## config.mk

```make
export PLATFORM = ihp-sg13g2
export DESIGN_NAME = sync_fifo
export DESIGN_NICKNAME = d
export VERILOG_FILES = /design/src/rtl/sync_fifo_pkg.sv /design/src/rtl/sync_fifo_mem.sv /design/src/rtl/sync_fifo.sv
export SDC_FILE = /design/constraint.sdc
export NUM_CORES = 1
export LEC_CHECK = 0
export ABC_AREA = 1
export ABC_CLOCK_PERIOD_IN_PS = 2000
export BUFFER_PORTS_ARGS = -buffer_cell sg13g2_buf_2
export CORE_UTILIZATION = 25
export DETAILED_ROUTE_END_ITERATION = 8
export GPL_TIMING_DRIVEN = 1
export HOLD_SLACK_MARGIN = 0.02
export SKIP_LAST_GASP = 1
export SLEW_MARGIN = 10
export SYNTH_ARGS = -nofsm -noshare
export SYNTH_HDL_FRONTEND = slang
export SYNTH_HIERARCHICAL = 1
export SYNTH_SLANG_ARGS = --single-unit
```

## constraint.sdc

```tcl
create_clock -name clk -period 2 [get_ports clk]
set_input_delay 0.2 -clock clk [delete_from_list [all_inputs] [get_ports clk]]
set_output_delay 0.2 -clock clk [all_outputs]
set_load 0.02 [all_outputs]
```

## src/rtl/sync_fifo_pkg.sv

```systemverilog
// Shared defaults and pointer-width helper for the sync_fifo slice.
package sync_fifo_pkg;

  localparam int unsigned DATA_WIDTH_DEF = 8;
  localparam int unsigned DEPTH_DEF      = 16;

  // Address bits plus one wrap bit that separates full from empty.
  function automatic int unsigned ptr_w(input int unsigned depth);
    return $clog2(depth) + 1;
  endfunction

endpackage

```

## src/rtl/sync_fifo_mem.sv

```systemverilog
// Simple dual-port register array: synchronous write, registered read.
// Array contents are not reset; only the read register clears.
module sync_fifo_mem #(
  parameter int unsigned DATA_WIDTH = 8,
  parameter int unsigned DEPTH      = 16,
  localparam int unsigned AddrW     = $clog2(DEPTH)
) (
  input  logic                  i_clk,
  input  logic                  i_rst_n,
  input  logic                  i_we,
  input  logic [AddrW-1:0]      i_waddr,
  input  logic [DATA_WIDTH-1:0] i_wdata,
  input  logic                  i_re,
  input  logic [AddrW-1:0]      i_raddr,
  output logic [DATA_WIDTH-1:0] o_rdata
);

  logic [DATA_WIDTH-1:0] r_mem [DEPTH];
  logic [DATA_WIDTH-1:0] r_rdata;

  always_ff @(posedge i_clk) begin
    if (i_we) begin
      r_mem[i_waddr] <= i_wdata;
    end
  end

  always_ff @(posedge i_clk or negedge i_rst_n) begin
    if (!i_rst_n) begin
      r_rdata <= '0;
    end else if (i_re) begin
      r_rdata <= r_mem[i_raddr];
    end
  end

  assign o_rdata = r_rdata;

endmodule

```

## src/rtl/sync_fifo.sv

```systemverilog
// sync_fifo: single-clock FIFO with registered read data and full/empty flags.
// Define SYNC_FIFO_COUNT_EN to add the combinational occupancy output `count`.
module sync_fifo
  import sync_fifo_pkg::*;
#(
  parameter int unsigned DATA_WIDTH = DATA_WIDTH_DEF,
  parameter int unsigned DEPTH      = DEPTH_DEF
) (
  input  logic                  clk,
  input  logic                  rst,
  input  logic                  wr_en,
  input  logic [DATA_WIDTH-1:0] wdata,
  input  logic                  rd_en,
  output logic [DATA_WIDTH-1:0] rdata,
  output logic                  full,
  output logic                  empty
`ifdef SYNC_FIFO_COUNT_EN
  ,
  output logic [$clog2(DEPTH):0] count
`endif
);

  localparam int unsigned AddrW = $clog2(DEPTH);
  localparam int unsigned PtrW  = ptr_w(DEPTH);

  logic [PtrW-1:0] r_wptr;
  logic [PtrW-1:0] r_rptr;
  logic            w_wr_acc;
  logic            w_rd_acc;

  assign empty = (r_wptr == r_rptr);
  assign full  = (r_wptr[PtrW-1] != r_rptr[PtrW-1]) &&
                 (r_wptr[AddrW-1:0] == r_rptr[AddrW-1:0]);

  // Both strobes are qualified against the flags seen before this edge.
  assign w_wr_acc = wr_en && !full;
  assign w_rd_acc = rd_en && !empty;

  always_ff @(posedge clk or negedge rst) begin
    if (!rst) begin
      r_wptr <= '0;
      r_rptr <= '0;
    end else begin
      if (w_wr_acc) begin
        r_wptr <= r_wptr + PtrW'(1);
      end
      if (w_rd_acc) begin
        r_rptr <= r_rptr + PtrW'(1);
      end
    end
  end

`ifdef SYNC_FIFO_COUNT_EN
  assign count = r_wptr - r_rptr;
`endif

  sync_fifo_mem #(
    .DATA_WIDTH (DATA_WIDTH),
    .DEPTH      (DEPTH)
  ) u_mem (
    .i_clk   (clk),
    .i_rst_n (rst),
    .i_we    (w_wr_acc),
    .i_waddr (r_wptr[AddrW-1:0]),
    .i_wdata (wdata),
    .i_re    (w_rd_acc),
    .i_raddr (r_rptr[AddrW-1:0]),
    .o_rdata (rdata)
  );

endmodule

```

**Word level (Yosys, flattened, before mapping)**

Memories as Yosys holds them, arrays and structs flattened. A register that Yosys moved wholly into a read port is not among the register bits.
Cells that the tools add are included.

- Add/sub/neg operators: 2
- $mul: 0
- Div/mod/pow operators: 0
- $lt $le $gt $ge: 0
- Eq/ne operators: 3
- Shift-type cells: 0
- Multiplexer cells: 2
- Bitwise gates (word level): 0
- Reductions and logical operators: 6

Operators by type and width:

| cell | number |
|---|---|
| $add 5x1->5 const B | 2 |
| $eq 5x5->1 | 1 |
| $eq 4x4->1 | 1 |
| $logic_and 1x1->1 | 3 |
| $logic_not 1->1 | 3 |
| $mux 1 | 2 |
| $ne 1x1->1 | 1 |

- Register bits after elaboration: 10
- Latch bits: 0
- Memory bits (writable): 128
- Memory bits (read-only): 0
- Output and inout bits: 10
- Logic and storage cells: 16
- Memories kept: 1

Memories:

| name | depth | width | rd ports | clocked after memory_dff | wr ports | line | source |
|---|---|---|---|---|---|---|---|
| u_mem.r_mem | 16 | 8 | 1 | 1 | 1 | sync_fifo_mem.sv:18 | `logic [DATA_WIDTH-1:0] r_mem [DEPTH];` |

**Longest topological paths before layout**

- Word-level depth: 6
- Gate-level depth with buffers: 12
- Gate-level depth less buffers: 11

**By module**

Netlist, hierarchy kept.

By module, submodules not included:

| module | times used | cells an instance | area an instance (µm²) | seq. area each (µm²) |
|---|---|---|---|---|
| sync_fifo_mem | 1 | 812 | 12448.6 | 6662.5 |
| sync_fifo | 1 | 82 | 1101.3 | 489.9 |

**Least setup slack after synthesis**

OpenSTA, ideal clock, no wires.

- Path kind: reg-to-reg
- From: register r_wptr[0]
- To: memory u_mem.r_mem[1][5]
- Setup time: 0.129 ns
- Arrival time: 1.224 ns
- Required time: 1.871 ns
- Path slack: 0.647 ns
- Stages on the path, launching flop included: 13
- Path buffers: 2
- Cell sequence: dfrbpq_1 > xnor2_1 > nand2_1 > nor2_2 > nand2_2 > nand2_2 > inv_1 > nand3_1 > nand2b_1 > buf_4 > buf_8 > nand2_1 > o21ai_1

- Longest elaborated chain between the ends: 6

RTL lines:

| element | line | source |
|---|---|---|
| from (decl) | sync_fifo.sv:26 | `logic [PtrW-1:0] r_wptr;` |
| from (signal assigned) | sync_fifo.sv:45 | `r_wptr <= r_wptr + PtrW'(1);` |
| $eq 4x4->1 | sync_fifo.sv:33 | `(r_wptr[AddrW-1:0] == r_rptr[AddrW-1:0]);` |
| $logic_and 1x1->1 | sync_fifo.sv:32 | `assign full = (r_wptr[PtrW-1] != r_rptr[PtrW-1]) &&` |
| $logic_not 1->1 | sync_fifo.sv:36 | `assign w_wr_acc = wr_en && !full;` |
| $logic_and 1x1->1 | sync_fifo.sv:36 |  |
| named net w_wr_acc | sync_fifo.sv:28 | `logic w_wr_acc;` |
| $mux 1 | sync_fifo_mem.sv:22 | `if (i_we) begin` |
| $mux 1 (implied by the code) | sync_fifo_mem.sv:23 | `r_mem[i_waddr] <= i_wdata;` |
| to (decl) | sync_fifo_mem.sv:18 |  |

The timed path passes the listed nets, and every way through them passes these cells.

**Worst setup path in the final report**

- From: register r_rptr[2]
- To: register u_mem.r_rdata[2] (netlist: u_mem/o_rdata[2]) (read register of u_mem.r_mem)

- Longest elaborated chain between the ends: 3

RTL lines:

| element | line | source |
|---|---|---|
| from (decl) | sync_fifo.sv:27 | `logic [PtrW-1:0] r_rptr;` |
| from (signal assigned) | sync_fifo.sv:48 | `r_rptr <= r_rptr + PtrW'(1);` |
| $eq 5x5->1 | sync_fifo.sv:31 | `assign empty = (r_wptr == r_rptr);` |
| $logic_not 1->1 | sync_fifo.sv:37 | `assign w_rd_acc = rd_en && !empty;` |
| $logic_and 1x1->1 | sync_fifo.sv:37 |  |
| to (decl) | sync_fifo_mem.sv:19 | `logic [DATA_WIDTH-1:0] r_rdata;` |

Several ways; a longest one is shown, not always the timed one.
A chain may end at the register's enable or synchronous reset.

==> impl_metrics.yaml <==
run_status:
  outcome: "complete, but fails checks"
  violations: "fanout limit"
die:
  io_pins: 22
  coreArea_mm2: 0.05357
  tap_cells: 0
  initial_utilization_pct: 25.29
  rows: 61
  die_y_um: 267.8
  dieArea_mm2: 0.07172
  die_x_um: 267.8
pwr:
  p_comb_share_pct: 24.8
  p_int_w: 0.009390
  power_switching_w: 0.003514
  pwr-share-seq_pct: 48.6
  p_per_area_mw_per_mm2: 797.9
  switching_share_pct: 27.23
  irDropWorstVdd_mv: 11.02
  clkPwrFrac_pct: 26.7
  leakagePower_nw: 2415
routing:
  avgRoutedWirePerCell_um: 23.05
  wl_metal4_um: 526
  dr_wl_metal3_mm: 11.79
  drc_errors: 0
  metal2Wirelength_mm: 13.98
  vias: 6146
  dr.max_layer_used: "Metal5"
  ant_nets: 0
  viasPerCell: 5.387
  drt_iter0_markers: 311
  wirelength_mm: 26.30
  first_pass_iters: 4
sta:
  worst_pin_slew_ns: 0.3496
  hold_ws_ns: 0.04576
  fin_crit_ns: 1.772
  hold_viol: 0
  fmaxAchievable_mhz: 564.2
  setup_violations: 0
  setup_tns_ns: 0
  max-slew-margin-rel_pct: 86.06
  drv_slew: 0
  drv_fanout: 1
  skew_ns: 0.01243
  rsz0062_at_grt: "false"
  post-route-period-util_pct: 88.62
yosys:
  synthTopCellsByArea: "dfrbpq_1 53%, nand2_1 17%, o21ai_1 7.7%"
  syn_area_mm2: 0.01355
  synth-seq-area-share_pct: 52.79
  netlist_top_cells_count: "309 x nand2_1, 146 x dfrbpq_1, 115 x o21ai_1"
  netlist_instances: 894
  synth-seq-cells: 146
  synth_top_area_share_pct: 52.79
  synth_most_common_cell: "nand2_1"
  synth_cell_type_count: 25
  yosys_most_used_dff: "dfrbpq_1"
  avgSynthCellArea_um2: 15.16
  synth_area_leader_cell: "dfrbpq_1"
  yosys_warnings: 4
worst_hold_path:
  min_path_type: "input port to flop"
  worstHoldStart: "wr_en"
critical_path:
  critical_path.top_delay_family: "buffers and inverters"
  worstPathArrival_ns: 2.02
  crit_path_end_kind: "flop"
  startpoint_type: "flop"
  cp_num_buf_inv: 4
  cp.required_ns: 2.25
  critPathKind: "flop to flop"
  slowest_stage: "dfrbpq_1"
  r2r_slack_ns: 0.23
  path_cells: "buf_1, buf_1, buf_1, buf_1, nor2b_1, nand2_1, nand3_1, nand3_1, nand2_1, nand2_1, nand2_1"
  reg2reg_from: "r_rptr[2]"
  crit_fanout: 8
  startpoint: "r_rptr[2]"
  critical-path-max-stage-delay_ns: 0.26
grt:
  grt_pass1_wl_mm: 41.14
  grt-ovfl-total: 0
  grt_max_degree: 17
  antenna_found_initial: 0
  track_usage_pct: 4.906
  grt_pass1_vias: 6305
cells_and_area:
  final_nets: 1141
  antenna_cells: 0
  multiInputGateArea_mm2: 0.005267
  drive_gt1_share_pct: 9.115
  fin_cells: 1141
  fillers: 3590
  synthToLayoutAreaGrowth_pct: 19.38
  regArea_mm2: 0.007152
placement:
  place.detailed.hpwl_mm: 19.50
  portBuffers: 21
  dpl.cell_count: 1072
  place.gp.congestion: 0.4514
clocking:
  cts_hold_buf: 5
  ctsResizeCount: 0
  cts_tree: "done"
  h-tree-depth: 5
  cts_root_buf: "buf_8"
  insertion_delay_ns: 0.38
  cts_sinks: 146
  cts.clk_slew.worst_paths_ns: 0.03
  cts_setup_buffers: 0
  cts_buffer_depth: 3
  cts-buffers-inserted: 49
job:
  maxCapViolCount: 0
per-layer routing:
metal | vias to the layer above | global-route usage (%)
Metal1 | 3322 | -
Metal4 | 2 | 0
Metal3 | 76 | 8.125
Metal5 | - | 0
Metal2 | 2746 | 11.87
cell type report:
class                      instances  area share (%)
tie                              128           5.743
inverter                          61           2.187
clock inverter                    14          0.4711
multi-input combinational        633           32.56
sequential                       146           44.22
clock buffer                      49           9.299
timing repair buffer             110           5.519
state kept, by name (all words and copies together), names as in the netlist:
register	count
u_mem/r_mem	128
u_mem/o_rdata	8
r_rptr	5
r_wptr	5
power by group through the flow:
| stage | Sequential (W) | Combinational (W) | Clock [W] |
|---|---|---|---|
| global placement | 0.00628 | 0.00314 | 0 |
| detailed placement | 0.00630 | 0.00318 | 0 |
| floorplan | 0.00621 | 0.00247 | 0 |
| global route | 0.00636 | 0.00367 | 0.00361 |
| finish | 0.00627 | 0.00320 | 0.00344 |
| CTS | 0.00628 | 0.00322 | 0.00347 |
worst reg2reg max path, stage delays in order (launching register included):
cell,delay (ns)
dfrbpq_1,0.26
buf_1,0.20
buf_1,0.17
buf_1,0.17
buf_1,0.21
nor2b_1,0.15
nand2_1,0.06
nand3_1,0.06
nand3_1,0.18
nand2_1,0.09
nand2_1,0.06
nand2_1,0.04
final timing paths:
path | cells after the start | end
max | 11 | u_mem/o_rdata[2]
min | 3 | r_wptr[0]
max reg2reg | 11 | u_mem/o_rdata[2]
min reg2reg | 2 | u_mem/r_mem[4][0]
max in group asynchronous | 3 | u_mem/o_rdata[2]
min in group asynchronous | 2 | r_rptr[1]
logic make-up (layout without fill, tap and decap cells):
family                    Yosys count  in the layout  share of synthesized area, %
and+or+nand+nor                   481            481                         28.29
xor gates and xnor gates            9              9                        0.9641
buffers and inverters             114            234                         8.289
other                               1            128                       0.05356
AOI/OAI and AO/OA                 143            143                         9.614
DFF                               146            146                         52.79
stage by stage:
| stage | power [W] | util [%] | instance area, µm² | worst slack, ns |
|---|---|---|---|---|
| after global placement | 0.009418 | 27.06 | 14500 | 0.2327 |
| after floorplan | 0.008684 | - | 14470 | 0.6473 |
| after global routing | 0.01364 | 30.20 | 16180 | 0.05732 |
| final | 0.01291 | 30.20 | 16180 | 0.2277 |
| after detailed placement | 0.009482 | 27.06 | 14500 | 0.2246 |
| after CTS | 0.01297 | 30.17 | 16160 | 0.2001 |
placed cells by master, fill, tap and decap left out:
cell type / instances
inv_4: 4
dfrbpq_1: 146
buf_16: 16
o21ai_1: 115
nand3_1: 84
nor2_2: 6
tiehi: 128
xnor2_1: 7
nand2_1: 309
nand2_2: 20
xor2_1: 2
buf_1: 82
nor2b_1: 8
nor2_1: 23
buf_8: 33
and3_1: 1
inv_1: 71
buf_2: 22
nor3_1: 2
a21oi_2: 1
dlygate4sd3_1: 6
and2_1: 1
nor3_2: 2
nand3b_1: 2
a21oi_1: 27
nand2b_1: 23
No activity file was read; power rests on OpenSTA's default activity.
